==> config.mk <==
export PLATFORM = asap7
export DESIGN_NAME = fb_scan_controller_flat
export DESIGN_NICKNAME = d
export VERILOG_FILES = /design/src/rtl/fb_scan_if.sv /design/src/rtl/fb_scan_controller.sv /design/src/flat_wrapper.sv
export SDC_FILE = /design/constraint.sdc
export NUM_CORES = 1
export LEC_CHECK = 0
export BUFFER_PORTS_ARGS = -buffer_cell BUFx4_ASAP7_75t_R
export CORE_UTILIZATION = 40
export CORNER = TC
export CTS_BUF_LIST = BUFx2_ASAP7_75t_R BUFx4_ASAP7_75t_R BUFx8_ASAP7_75t_R
export CTS_CLUSTER_DIAMETER = 8
export CTS_CLUSTER_SIZE = 30
export DETAILED_ROUTE_END_ITERATION = 7
export GPL_ROUTABILITY_DRIVEN = 0
export PLACE_DENSITY = 0.61
export SYNTH_ARGS = -nofsm -noshare
export SYNTH_HDL_FRONTEND = slang
export SYNTH_SLANG_ARGS = --single-unit
==> constraint.sdc <==
# times in ps, capacitances in fF
create_clock -name clk -period 340 [get_ports clk]
set_input_delay 51 -clock clk [delete_from_list [all_inputs] [get_ports clk]]
set_output_delay 51 -clock clk [all_outputs]
set_load 3 [all_outputs]
==> src/rtl/fb_scan_if.sv <==
// Frame-buffer scan bus: raster control input plus read strobe/address,
// raster position and display timing outputs of the scan controller.
//
// Handshake: there is no backpressure on this bus. scan_en is a level
// qualifier: while it is 1 the controller advances one raster point per
// clock; while it is 0 every output holds. fb_rd_en is a one-clock read
// strobe: each clock it is 1, fb_addr is a valid address that the RAM must
// accept that clock. fb_addr is don't-care while fb_rd_en is 0.
interface fb_scan_if #(
  parameter int ADDR_W = 17
);
  logic              scan_en;
  logic [ADDR_W-1:0] fb_addr;
  logic              fb_rd_en;
  logic [10:0]       h_pos;
  logic [9:0]        v_pos;
  logic              hsync;
  logic              vsync;
  logic              de;
  logic              img_de;
  logic              frame_start;

  modport master (
    input  scan_en,
    output fb_addr, fb_rd_en, h_pos, v_pos, hsync, vsync, de, img_de, frame_start
  );

  modport slave (
    output scan_en,
    input  fb_addr, fb_rd_en, h_pos, v_pos, hsync, vsync, de, img_de, frame_start
  );
endinterface

==> src/rtl/fb_scan_controller.sv <==
// Frame-buffer scan controller: raster counters, scaled read-address
// sequencing, sync/DE generation, and a delay line that aligns the timing
// outputs with data returned by the frame-buffer RAM.
module fb_scan_controller #(
  parameter int H_ACTIVE = 800,
  parameter int H_FP     = 40,
  parameter int H_SYNC   = 128,
  parameter int H_BP     = 88,
  parameter int V_ACTIVE = 600,
  parameter int V_FP     = 1,
  parameter int V_SYNC   = 4,
  parameter int V_BP     = 23,
  parameter bit HS_POL   = 1'b1,
  parameter bit VS_POL   = 1'b1,
  parameter int IMG_W    = 400,
  parameter int IMG_H    = 300,
  parameter int SCALE    = 2,
  parameter int RD_LAT   = 1,
  parameter int ADDR_W   = 17
) (
  input  logic       clk,
  input  logic       rst_n,
  fb_scan_if.master  bus
);

  // Raster geometry
  localparam int H_TOT = H_ACTIVE + H_FP + H_SYNC + H_BP;
  localparam int V_TOT = V_ACTIVE + V_FP + V_SYNC + V_BP;

  localparam logic [10:0] HC_LAST     = 11'(H_TOT - 1);
  localparam logic [10:0] HC_ACT      = 11'(H_ACTIVE);
  localparam logic [10:0] HS_START    = 11'(H_ACTIVE + H_FP);
  localparam logic [10:0] HS_END      = 11'(H_ACTIVE + H_FP + H_SYNC);
  localparam logic [10:0] HC_WIN      = 11'(IMG_W * SCALE);
  localparam logic [10:0] HC_WIN_LAST = 11'(IMG_W * SCALE - 1);

  localparam logic [9:0]  VC_LAST     = 10'(V_TOT - 1);
  localparam logic [9:0]  VC_ACT      = 10'(V_ACTIVE);
  localparam logic [9:0]  VS_START    = 10'(V_ACTIVE + V_FP);
  localparam logic [9:0]  VS_END      = 10'(V_ACTIVE + V_FP + V_SYNC);
  localparam logic [9:0]  VC_WIN      = 10'(IMG_H * SCALE);

  localparam logic [1:0]  SUB_LAST    = 2'(SCALE - 1);
  localparam logic [ADDR_W-1:0] LINE_STEP = ADDR_W'(IMG_W);

  // Raster counters and address sequencer state
  logic [10:0]       hc_q, hc_d;
  logic [9:0]        vc_q, vc_d;
  logic [1:0]        xs_q, xs_d;
  logic [1:0]        ys_q, ys_d;
  logic [ADDR_W-1:0] addr_q, addr_d;
  logic [ADDR_W-1:0] lb_q, lb_d;

  // fb_addr stage registers
  logic [ADDR_W-1:0] fb_addr_q;
  logic              fb_rd_en_q;
  logic [10:0]       h_pos_q;
  logic [9:0]        v_pos_q;
  logic              frame_start_q;
  logic              hs_s1_q, vs_s1_q, de_s1_q, img_s1_q;

  // RAM-latency delay line for the timing outputs
  logic [RD_LAT-1:0] hs_pipe_q, vs_pipe_q, de_pipe_q, img_pipe_q;

  // Decodes of the current raster point
  logic hc_last, vc_last, win, line_end;
  logic hs_raw, vs_raw, de_raw;

  assign hc_last  = (hc_q == HC_LAST);
  assign vc_last  = (vc_q == VC_LAST);
  assign win      = (hc_q < HC_WIN) && (vc_q < VC_WIN);
  assign line_end = (hc_q == HC_WIN_LAST);
  assign hs_raw   = ((hc_q >= HS_START) && (hc_q < HS_END)) ? HS_POL : ~HS_POL;
  assign vs_raw   = ((vc_q >= VS_START) && (vc_q < VS_END)) ? VS_POL : ~VS_POL;
  assign de_raw   = (hc_q < HC_ACT) && (vc_q < VC_ACT);

  // Next raster point and next read address; addr_q always holds the
  // address of the point currently addressed by hc_q/vc_q.
  always_comb begin
    hc_d   = hc_q;
    vc_d   = vc_q;
    xs_d   = xs_q;
    ys_d   = ys_q;
    addr_d = addr_q;
    lb_d   = lb_q;

    if (hc_last) begin
      hc_d = '0;
      vc_d = vc_last ? '0 : vc_q + 10'd1;
    end else begin
      hc_d = hc_q + 11'd1;
    end

    if (win) begin
      if (line_end) begin
        // Last window pixel of the line: replay the line or move to the next one
        xs_d = '0;
        if (ys_q != SUB_LAST) begin
          ys_d   = ys_q + 2'd1;
          addr_d = lb_q;
        end else begin
          ys_d   = '0;
          lb_d   = lb_q + LINE_STEP;
          addr_d = lb_q + LINE_STEP;
        end
      end else if (xs_q == SUB_LAST) begin
        xs_d   = '0;
        addr_d = addr_q + 1'b1;
      end else begin
        xs_d = xs_q + 2'd1;
      end
    end

    // Frame wrap overrides everything so the image is re-anchored at 0 each frame
    if (hc_last && vc_last) begin
      xs_d   = '0;
      ys_d   = '0;
      addr_d = '0;
      lb_d   = '0;
    end
  end

  // Raster counter and address sequencer registers, frozen while scan_en is low
  always_ff @(posedge clk or negedge rst_n) begin
    if (!rst_n) begin
      hc_q   <= '0;
      vc_q   <= '0;
      xs_q   <= '0;
      ys_q   <= '0;
      addr_q <= '0;
      lb_q   <= '0;
    end else if (bus.scan_en) begin
      hc_q   <= hc_d;
      vc_q   <= vc_d;
      xs_q   <= xs_d;
      ys_q   <= ys_d;
      addr_q <= addr_d;
      lb_q   <= lb_d;
    end
  end

  // fb_addr stage: read strobe, address, position and raw timing of the current point
  always_ff @(posedge clk or negedge rst_n) begin
    if (!rst_n) begin
      fb_addr_q     <= '0;
      fb_rd_en_q    <= 1'b0;
      h_pos_q       <= '0;
      v_pos_q       <= '0;
      frame_start_q <= 1'b0;
      hs_s1_q       <= ~HS_POL;
      vs_s1_q       <= ~VS_POL;
      de_s1_q       <= 1'b0;
      img_s1_q      <= 1'b0;
    end else if (bus.scan_en) begin
      // Address only moves inside the window, so it never shows a past-the-end value
      if (win) begin
        fb_addr_q <= addr_q;
      end
      fb_rd_en_q    <= win;
      h_pos_q       <= hc_q;
      v_pos_q       <= vc_q;
      frame_start_q <= (hc_q == 11'd0) && (vc_q == 10'd0);
      hs_s1_q       <= hs_raw;
      vs_s1_q       <= vs_raw;
      de_s1_q       <= de_raw;
      img_s1_q      <= win;
    end
  end

  // Delay line matching the frame-buffer read latency
  always_ff @(posedge clk or negedge rst_n) begin
    if (!rst_n) begin
      hs_pipe_q  <= {RD_LAT{~HS_POL}};
      vs_pipe_q  <= {RD_LAT{~VS_POL}};
      de_pipe_q  <= '0;
      img_pipe_q <= '0;
    end else if (bus.scan_en) begin
      hs_pipe_q[0]  <= hs_s1_q;
      vs_pipe_q[0]  <= vs_s1_q;
      de_pipe_q[0]  <= de_s1_q;
      img_pipe_q[0] <= img_s1_q;
      for (int i = 1; i < RD_LAT; i++) begin
        hs_pipe_q[i]  <= hs_pipe_q[i-1];
        vs_pipe_q[i]  <= vs_pipe_q[i-1];
        de_pipe_q[i]  <= de_pipe_q[i-1];
        img_pipe_q[i] <= img_pipe_q[i-1];
      end
    end
  end

  assign bus.fb_addr     = fb_addr_q;
  assign bus.fb_rd_en    = fb_rd_en_q;
  assign bus.h_pos       = h_pos_q;
  assign bus.v_pos       = v_pos_q;
  assign bus.frame_start = frame_start_q;
  assign bus.hsync       = hs_pipe_q[RD_LAT-1];
  assign bus.vsync       = vs_pipe_q[RD_LAT-1];
  assign bus.de          = de_pipe_q[RD_LAT-1];
  assign bus.img_de      = img_pipe_q[RD_LAT-1];

endmodule

==> src/flat_wrapper.sv <==
// flat-port wrapper written by rule: the top's interface ports become plain ports
module fb_scan_controller_flat 
#(
  parameter int H_ACTIVE = 800,
  parameter int H_FP     = 40,
  parameter int H_SYNC   = 128,
  parameter int H_BP     = 88,
  parameter int V_ACTIVE = 600,
  parameter int V_FP     = 1,
  parameter int V_SYNC   = 4,
  parameter int V_BP     = 23,
  parameter bit HS_POL   = 1'b1,
  parameter bit VS_POL   = 1'b1,
  parameter int IMG_W    = 400,
  parameter int IMG_H    = 300,
  parameter int SCALE    = 2,
  parameter int RD_LAT   = 1,
  parameter int ADDR_W   = 17
)
  (clk, rst_n, bus_scan_en, bus_fb_addr, bus_fb_rd_en, bus_h_pos, bus_v_pos, bus_hsync, bus_vsync, bus_de, bus_img_de, bus_frame_start);
  fb_scan_if #(.ADDR_W(ADDR_W)) bus_i ();
  input  logic clk;
  input  logic rst_n;
  input wire logic [$bits(bus_i.scan_en)-1:0] bus_scan_en;
  output wire logic [$bits(bus_i.fb_addr)-1:0] bus_fb_addr;
  output wire logic [$bits(bus_i.fb_rd_en)-1:0] bus_fb_rd_en;
  output wire logic [$bits(bus_i.h_pos)-1:0] bus_h_pos;
  output wire logic [$bits(bus_i.v_pos)-1:0] bus_v_pos;
  output wire logic [$bits(bus_i.hsync)-1:0] bus_hsync;
  output wire logic [$bits(bus_i.vsync)-1:0] bus_vsync;
  output wire logic [$bits(bus_i.de)-1:0] bus_de;
  output wire logic [$bits(bus_i.img_de)-1:0] bus_img_de;
  output wire logic [$bits(bus_i.frame_start)-1:0] bus_frame_start;
  assign bus_i.scan_en = bus_scan_en;
  assign bus_fb_addr = bus_i.fb_addr;
  assign bus_fb_rd_en = bus_i.fb_rd_en;
  assign bus_h_pos = bus_i.h_pos;
  assign bus_v_pos = bus_i.v_pos;
  assign bus_hsync = bus_i.hsync;
  assign bus_vsync = bus_i.vsync;
  assign bus_de = bus_i.de;
  assign bus_img_de = bus_i.img_de;
  assign bus_frame_start = bus_i.frame_start;
  fb_scan_controller #(.H_ACTIVE(H_ACTIVE), .H_FP(H_FP), .H_SYNC(H_SYNC), .H_BP(H_BP), .V_ACTIVE(V_ACTIVE), .V_FP(V_FP), .V_SYNC(V_SYNC), .V_BP(V_BP), .HS_POL(HS_POL), .VS_POL(VS_POL), .IMG_W(IMG_W), .IMG_H(IMG_H), .SCALE(SCALE), .RD_LAT(RD_LAT), .ADDR_W(ADDR_W)) u_core (.clk(clk), .rst_n(rst_n), .bus(bus_i));
endmodule
==> results.md, run 1 <==
Run status:
- The flow ran to the end, but the final reports show violations.
- The final reports fail on negative setup slack.

Timing:
- Setup repair after global routing could not meet its margin everywhere.
- The worst-case setup margin in the final layout is -5.824 ps.
- The shortest period the worst path allows is 345.8 ps.
- The setup clock skew after layout is 6.241 ps.
- For the pin with the worst max-slew slack, the measured transition is 180.6 ps.
- The final number of hold-violating endpoints is 0.
- The part of the cycle the worst path needs is 1.017.
- Headroom to the max-slew limit came out at 0.4356.
- The count of final setup violators is 9.
- The highest clock rate is 2892 MHz.
- The total negative slack for setup checks is -21.39 ps.
- The final-report max-slew violation count is 0.

Worst hold path:
- The worst hold-check path type is input pin to async pin.

Floorplanning:
- The total die area is 252.0 µm².
- The x dimension of the die is 15.88 µm.
- After floorplanning, the core was divided into 51 placement rows.
- The initial utilization of the core area, before any placement, comes to 0.4046.
- Measured along the y axis, the die boundary spans 15.88 µm.
- During I/O placement, the number of pins put on the boundary was 47.
- The area of the placeable core is 190.4 µm².

Detailed routing:
- The routed length per instance is 1.812 µm.
- Summed over all nets, wire length on M4 after detailed routing comes to 128 µm.
- The detailed router finished its first iteration with 107 violations.
- In the routed design, unresolved DRC markers number 0.
- The detailed router put a total of 591 µm of wire on M2.
- The vias after detailed routing is 5357.
- The routed wire length on M3 is 730 µm.
- The number of antenna-violating nets in the routed design is 0.
- The first-pass detailed-route iteration total is 4.
- The routed design has 1.484 mm of wire.
- Dividing the detail-routed via count by the number of cells gives 6.541.

Layout:
- The number of antenna diodes in the final layout is 0.
- Summing all multi-input logic gate instances after layout gives 33.01 µm².
- The share of final-layout standard cells stronger than drive strength 1 is 0.3403.
- The final design utilization is 0.4904.
- The area growth from synthesis to layout is 21.20%.
- Excluding fillers, the count of instances in the completed layout stands at 819.
- After the last flow step, the layout net total stands at 715.
- Fill cells in the final layout number 984.
- The sequential cell area is 37.91 µm².
- In the layout the commonest cells are 100 x DFFASRHQNx1, 100 x TIEHIx1, 80 x INVx1.

Place:
- Buffers placed on the I/O ports in this run total 46.
- Detailed placement ended at an HPWL of 1.116 mm.
- In this run, placement finished with an instance count of 799.

Global route:
- The first global-routing pass estimated 2.407 mm of wire.
- The maximum number of pins on one net before global-route repair is 65.
- After global routing the overflow that remains totals 0.
- The overall track demand over capacity in global routing is 0.07411.
- The number of global-route vias before repair was 4991.

Synthesis:
- The dominant combinational cell family by area after synthesis is compound AO/OA/AOI/OAI gates.
- Of the total synthesized cell area, the portion taken by full adders, half adders and majority gates is 0.
- Of the synthesized area, sequential elements account for 0.4921.
- The synthesized netlist occupies a cell area of 77.03 µm².
- For this run, the number of Yosys warnings is 1.
- Counting every instance in the synthesized netlist gives 529.
- The synthesized design contains 100 register bits.
- Of the total synthesized cell area, the portion taken by XOR and XNOR cells is 0.05414.
- The number of library cell types mapped by synthesis is 34.
- Of the total synthesized cell area, the portion taken by AND, OR, NAND and NOR gates is 0.1793.
- Each instance of the synthesized netlist takes up on average 0.1456 µm².
- After synthesis, the share of flip-flops with an asynchronous set or reset is 1.000.
- The dominant synthesized flop cell is DFFASRHQNx1.
- The share of the synthesized area in compound gates (AO/OA/AOI/OAI) is 0.1917.

Power and ir drop:
- For this design the total switching power over the nets is 0.4281 mW.
- The reported leakage power is 67.98 nW.
- In this run the power density over the cells is 12640 mW/mm².
- The internal portion of the total power is 0.7514 mW.
- Of the total power, combinational logic draws 0.475.
- The net switching share of the total power is 0.3629.
- The worst ir drop on vdd is 3.264 mV.
- The fraction of power consumed by sequential logic is 0.378.
- The power share of the clock group is 0.147.

Critical path:
- The arrival time of data at the critical path endpoint is 409 ps.
- The highest net fanout along the worst path is 17.
- The worst setup path is captured at a flip-flop.
- The worst setup path is launched from a flip-flop.
- The setup slack of the worst register-to-register path is -6 ps.
- The critical path class is flip-flop to flip-flop.
- At the worst endpoint, the required time is 403 ps.

Clock network:
- The H-tree generated during clock tree synthesis spans 3 levels.
- Counting along the longest clock path gives a buffer depth of 2.
- Clock-pin slew was measured on the worst setup and hold paths at 30 ps.
- The number of clock buffers inserted by TritonCTS is 9.
- The buffer type at the clock tree root is BUFx4.
- The clock tree from TritonCTS is done.
- The count of hold-fix buffers inserted at cts is 0.
- The clock network latency to the later pin of the worst-skew pair is 67 ps.
- Clock tree synthesis found a total of 100 sinks.

Job:
- The number of maximum-capacitance violations is 0.
==> timing repair <==
item                                    4_1_cts  5_1_grt
setup buffers                                 1        2
resized for setup                             3        1
gates cloned                                  0        1
pin swaps                                     2        1
endpoints found under the setup margin       28       22
==> synth_stat cells, drive strengths merged (11+ instances only) <==
cell | number | area share
NAND2 | 42 | 0.048
AO22 | 11 | 0.019
DFFASRHQN | 100 | 0.49
OR3 | 21 | 0.024
INV | 80 | 0.045
OR2 | 19 | 0.022
AND2 | 20 | 0.023
BUF | 33 | 0.037
AO32 | 22 | 0.033
XOR2 | 12 | 0.025
XNOR2 | 14 | 0.029
AO21 | 38 | 0.043
OA21 | 49 | 0.065
NOR2 | 11 | 0.012
==> registers in the layout, summed over array words and instances (netlist names), 2 cells and up <==
signal / count
u_core.addr_q: 17
u_core.bus.fb_addr: 17
u_core.lb_q: 13
u_core.bus.h_pos: 11
u_core.hc_q: 11
u_core.bus.v_pos: 10
u_core.vc_q: 10
u_core.xs_q: 2
u_core.ys_q: 2
==> power by group through the flow <==
| stage | sequential, mW | clock (mW) | combinational [mW] |
|---|---|---|---|
| 2_1_floorplan | 0.465 | 0 | 0.382 |
| 3_3_place_gp | 0.455 | 0 | 0.553 |
| 3_5_place_dp | 0.456 | 0 | 0.557 |
| 4_1_cts | 0.446 | 0.179 | 0.560 |
| 5_1_grt | 0.450 | 0.188 | 0.587 |
| 6_report | 0.445 | 0.174 | 0.560 |
==> per-stage QoR <==
step	total power, mW	setup slack (ps)	hold slack (ps)	instance area, µm²
3_3_place_gp	1.008	-4.230	59.34	91.33
3_5_place_dp	1.012	-6.277	59.30	91.33
6_report	1.180	-5.824	3.743	93.36
4_1_cts	1.185	-4.456	8.238	93.01
2_1_floorplan	0.8466	-41.27	29.84	81.43
5_1_grt	1.225	-9.488	3.867	93.36
==> critical path: stages, from the launching register on <==
cell and delay [ps]:
DFFASRHQNx1 65, OR4x1 45, OR4x2 48, BUFx6f 22, OR4x1 41, AO32x1 37
BUFx6f 25, AO21x1 27, AO22x1 27
==> area by class of cell <==
type / instances / share of cell area
flip-flops and latches: 100 / 0.4061
multi-input cells: 316 / 0.3536
repair buffers: 105 / 0.1087
tie cells: 100 / 0.04685
inverters: 80 / 0.03748
well taps: 102 / 0.03186
clock buffers: 12 / 0.01218
clock inverters: 4 / 0.003280
==> layer usage <==
layer | part of all wire | track usage
M6 | 0 | 0
M4 | 0.086 | 0.01980
M3 | 0.49 | 0.1490
M7 | 0 | 0
M5 | 0.022 | 0.01909
M2 | 0.40 | 0.1753
==> cells by family after synthesis <==
| group | after synthesis |
|---|---|
| AOI/OAI and AO/OA | 139 |
| xor gates and xnor gates | 26 |
| buffers and inverters | 113 |
| DFF | 100 |
| other | 1 |
| and+or+nand+nor | 150 |
==> final timing paths <==
| path | to | from | cells after the start |
|---|---|---|---|
| min | u_core.bus.fb_addr[6] | rst_n | 1 |
| min in group clk | u_core.vs_s1_q | bus_scan_en | 3 |
| min reg2reg | u_core.vs_s1_q | u_core.vs_s1_q | 1 |
| max | u_core.addr_q[8] | u_core.hc_q[3] | 8 |
| max reg2reg | u_core.addr_q[8] | u_core.hc_q[3] | 8 |
| max in group asynchronous | u_core.bus.h_pos[8] | rst_n | 2 |
Note: power is estimated with default switching activity, not from simulation.
==> run 2: changes to the inputs <==
--- a/config.mk
+++ b/config.mk
@@ -5,7 +5,7 @@
 export SDC_FILE = /design/constraint.sdc
 export NUM_CORES = 1
 export LEC_CHECK = 0
-export BUFFER_PORTS_ARGS = -buffer_cell BUFx4_ASAP7_75t_R
+export BUFFER_PORTS_ARGS = -buffer_cell BUFx2_ASAP7_75t_R
 export CORE_UTILIZATION = 40
 export CORNER = TC
 export CTS_BUF_LIST = BUFx2_ASAP7_75t_R BUFx4_ASAP7_75t_R BUFx8_ASAP7_75t_R
@@ -13,6 +13,7 @@
 export CTS_CLUSTER_SIZE = 30
 export DETAILED_ROUTE_END_ITERATION = 7
 export GPL_ROUTABILITY_DRIVEN = 0
+export MAX_ROUTING_LAYER = M5
 export PLACE_DENSITY = 0.61
 export SYNTH_ARGS = -nofsm -noshare
 export SYNTH_HDL_FRONTEND = slang
==> run 2 against run 1 <==
Compared with the run above:
- the flow still finishes with violations (negative setup slack)
- sequential share of layout area grew 0.62 points
- non-clock buffer count shrank 1
- first-iteration DRC count grew 27%
- combinational power shrank 5.9%
- maximum frequency shrank 0.38%
- clock power is essentially flat
==> results.md, run 2 (same netlist as run 1, synthesis figures left out) <==
Global route:
- The number of global-route vias before repair is 4953 (was 4991).
- The overall track demand over capacity in global routing was 0.09562 (was 0.07411).
- The maximum number of pins on one net before global-route repair was 52 (was 65).
- The M4 layer usage reported by global route is 0.01743 (was 0.01980).
- The M3 usage in global routing is 0.1409 (was 0.1490).
- The M2 layer usage reported by global route is 0.1789 (was 0.1753).
- The global-route layer with the greatest usage is M2 (unchanged).
- The global-route wire length before repair came to 2.389 mm (was 2.407 mm).
- The global-route congestion overflow total is 0 (unchanged).

Place:
- The worst slack after detailed placement is -5.028 ps (was -6.277 ps).
- The total half-perimeter wirelength after legalization and detailed placement is 1.093 mm (was 1.116 mm).
- The number of input and output port buffers inserted came to 46 (unchanged).
- The total cell area at the placement stage is 90.06 µm² (was 91.33 µm²).

Timing:
- The setup clock skew after layout is 5.984 ps (was 6.241 ps).
- The highest clock rate is 2881 MHz (was 2892 MHz).
- The worst-case setup margin in the final layout came to -7.125 ps (was -5.824 ps).
- The shortest period the worst path allows was 347.1 ps (was 345.8 ps).
- The final-report max-slew violation count is 0 (unchanged).
- The part of the cycle the worst path needs came to 1.021 (was 1.017).
- The worst-margin pin slew is 162.8 ps (was 180.6 ps).
- The count of final setup violators is 11 (was 9).
- The total negative slack for setup checks is -25.78 ps (was -21.39 ps).
- RSZ-0062 raised after global routing: true (unchanged).
- The final number of hold-violating endpoints is 0 (unchanged).
- The worst-case headroom to the max-slew limit is 0.4912 (was 0.4356).

Detailed routing:
- The DRC violation count after routing is 0 (unchanged).
- The routed length per instance is 1.801 µm (was 1.812 µm).
- The first-pass detailed-route iteration total is 2 (was 4).
- The number of vias per cell is 6.484 (was 6.541).
- The starting DRC count in detailed routing is 136 (was 107).
- The vias after detailed routing is 5291 (was 5357).
- The number of antenna-violating nets in the routed design came to 0 (unchanged).
- The final wirelength is 1.470 mm (was 1.484 mm).

Floorplanning:
- The total die area came to 252.0 µm² (unchanged).
- The initial core utilization is 0.4046 (unchanged).
- The site row count is 51 (unchanged).
- The area of the placeable core was 190.4 µm² (unchanged).
- The vertical extent of the die is 15.88 µm (unchanged).
- The number of I/O pins is 47 (unchanged).
- The x dimension of the die was 15.88 µm (unchanged).

Layout:
- The antenna diode count came to 0 (unchanged).
- Top library cells by usage in the layout, fill and taps aside: 100 x DFFASRHQNx1, 100 x TIEHIx1, 80 x INVx1 (unchanged).
- The filler cell count in the final layout came to 996 (was 984).
- The area growth from synthesis to layout is 19.38% (was 21.20%).
- The final layout net count is 714 (was 715).
- The post-route cell area is 91.96 µm² (was 93.36 µm²).
- The final design utilization is 0.4831 (was 0.4904).
- The share of final-layout standard cells stronger than drive strength 1 is 0.3375 (was 0.3403).

Clock network:
- The buffer type at the clock tree root was BUFx4 (unchanged).
- The number of buffers on the longest clock path is 2 (unchanged).
- The clock net sink count is 100 (unchanged).
- The number of clock buffers inserted by TritonCTS is 9 (unchanged).
- The H-tree depth is 3 (unchanged).
- The CTS clock-pin slew for the worst setup and hold paths is 30 ps (about the same).
- The clock tree from TritonCTS is done (unchanged).
- The clock network latency to the later pin of the worst-skew pair is 67 ps (about the same).

Worst hold path:
- The worst hold-check path type is input pin to async pin (unchanged).

Critical path:
- The critical path launch point type was a flip-flop (unchanged).
- The required time reported for the critical path endpoint is 403 ps (about the same).
- The sort of element at the end of the critical path is a flip-flop (unchanged).
- The arrival time of data at the critical path endpoint is 410 ps (was 409 ps).
- The setup slack of the worst register-to-register path was -7 ps (was -6 ps).
- The critical path class is flip-flop to flip-flop (unchanged).
- The highest net fanout along the worst path is 17 (unchanged).

Power and ir drop:
- The worst ir drop on vdd is 3.476 mV (was 3.264 mV).
- The areal power density over the cells is 12490 mW/mm² (was 12640 mW/mm²).
- The total power of the final layout came to 1.149 mW (was 1.180 mW).
- The reported leakage power is 65.46 nW (was 67.98 nW).

Run status:
- Violations in the final reports: negative setup slack (unchanged).
- Outcome: finished with violations (unchanged).

Job:
- The number of maximum-capacitance violations is 0 (unchanged).
[run 2: through the flow]
stage | hold slack [ps] | std cells
6_report | 11.57 | 816
5_1_grt | 9.085 | 816
4_1_cts | 11.34 | 814
3_5_place_dp | 59.28 | 799
3_3_place_gp | 58.97 | 799
2_1_floorplan | 29.84 | 628
[run 2: layer usage]
metal	wire [µm]	share of wire
M5	39	0.027
M7	0	0
M4	110	0.075
M6	0	0
M2	609	0.41
M3	711	0.48
[run 2: critical path, stage by stage, from the launching register on]
cell	delay (ps)
DFFASRHQNx1	66
OR4x1	45
OR4x2	49
BUFx6f	23
OR4x1	41
AO32x1	36
BUFx6f	25
AO21x1	27
AO22x1	27
[run 2: area by class of cell]
class / instances / area (µm²) / share of cell area
Clock buffer: 10 / 1.094 / 0.01189
Clock inverter: 4 / 0.3208 / 0.003488
Inverter: 80 / 3.499 / 0.03805
Multi-Input combinational cell: 316 / 33.01 / 0.3590
Sequential cell: 100 / 37.91 / 0.4122
Tap cell: 102 / 2.974 / 0.03234
Tie cell: 100 / 4.374 / 0.04757
Timing Repair Buffer: 104 / 8.777 / 0.09545
[run 2: where the power goes]
| group | internal [mW] | switching [mW] |
|---|---|---|
| clock network | 0.0631 | 0.114 |
| logic | 0.254 | 0.272 |
| registers | 0.403 | 0.0424 |
[run 2: worst paths after layout]
path	end	startpoint	depth (start not counted)
max	u_core.addr_q[8]	u_core.hc_q[3]	8
min	u_core.bus.fb_addr[10]	rst_n	2
max reg2reg	u_core.addr_q[8]	u_core.hc_q[3]	8
min reg2reg	u_core.hs_s1_q	u_core.hs_s1_q	1
max in group asynchronous	u_core.bus.v_pos[1]	rst_n	3
min in group clk	u_core.bus.fb_rd_en	bus_scan_en	3
[run 2: timing repair]
action / CTS / global route
resized for setup: 3 / 1
hold endpoints to repair: 37 / 0
gates cloned: 0 / 1
hold buffers: 1 / 0
setup endpoints to repair: 28 / 28
pin swaps: 2 / 1
setup buffers: 0 / 1
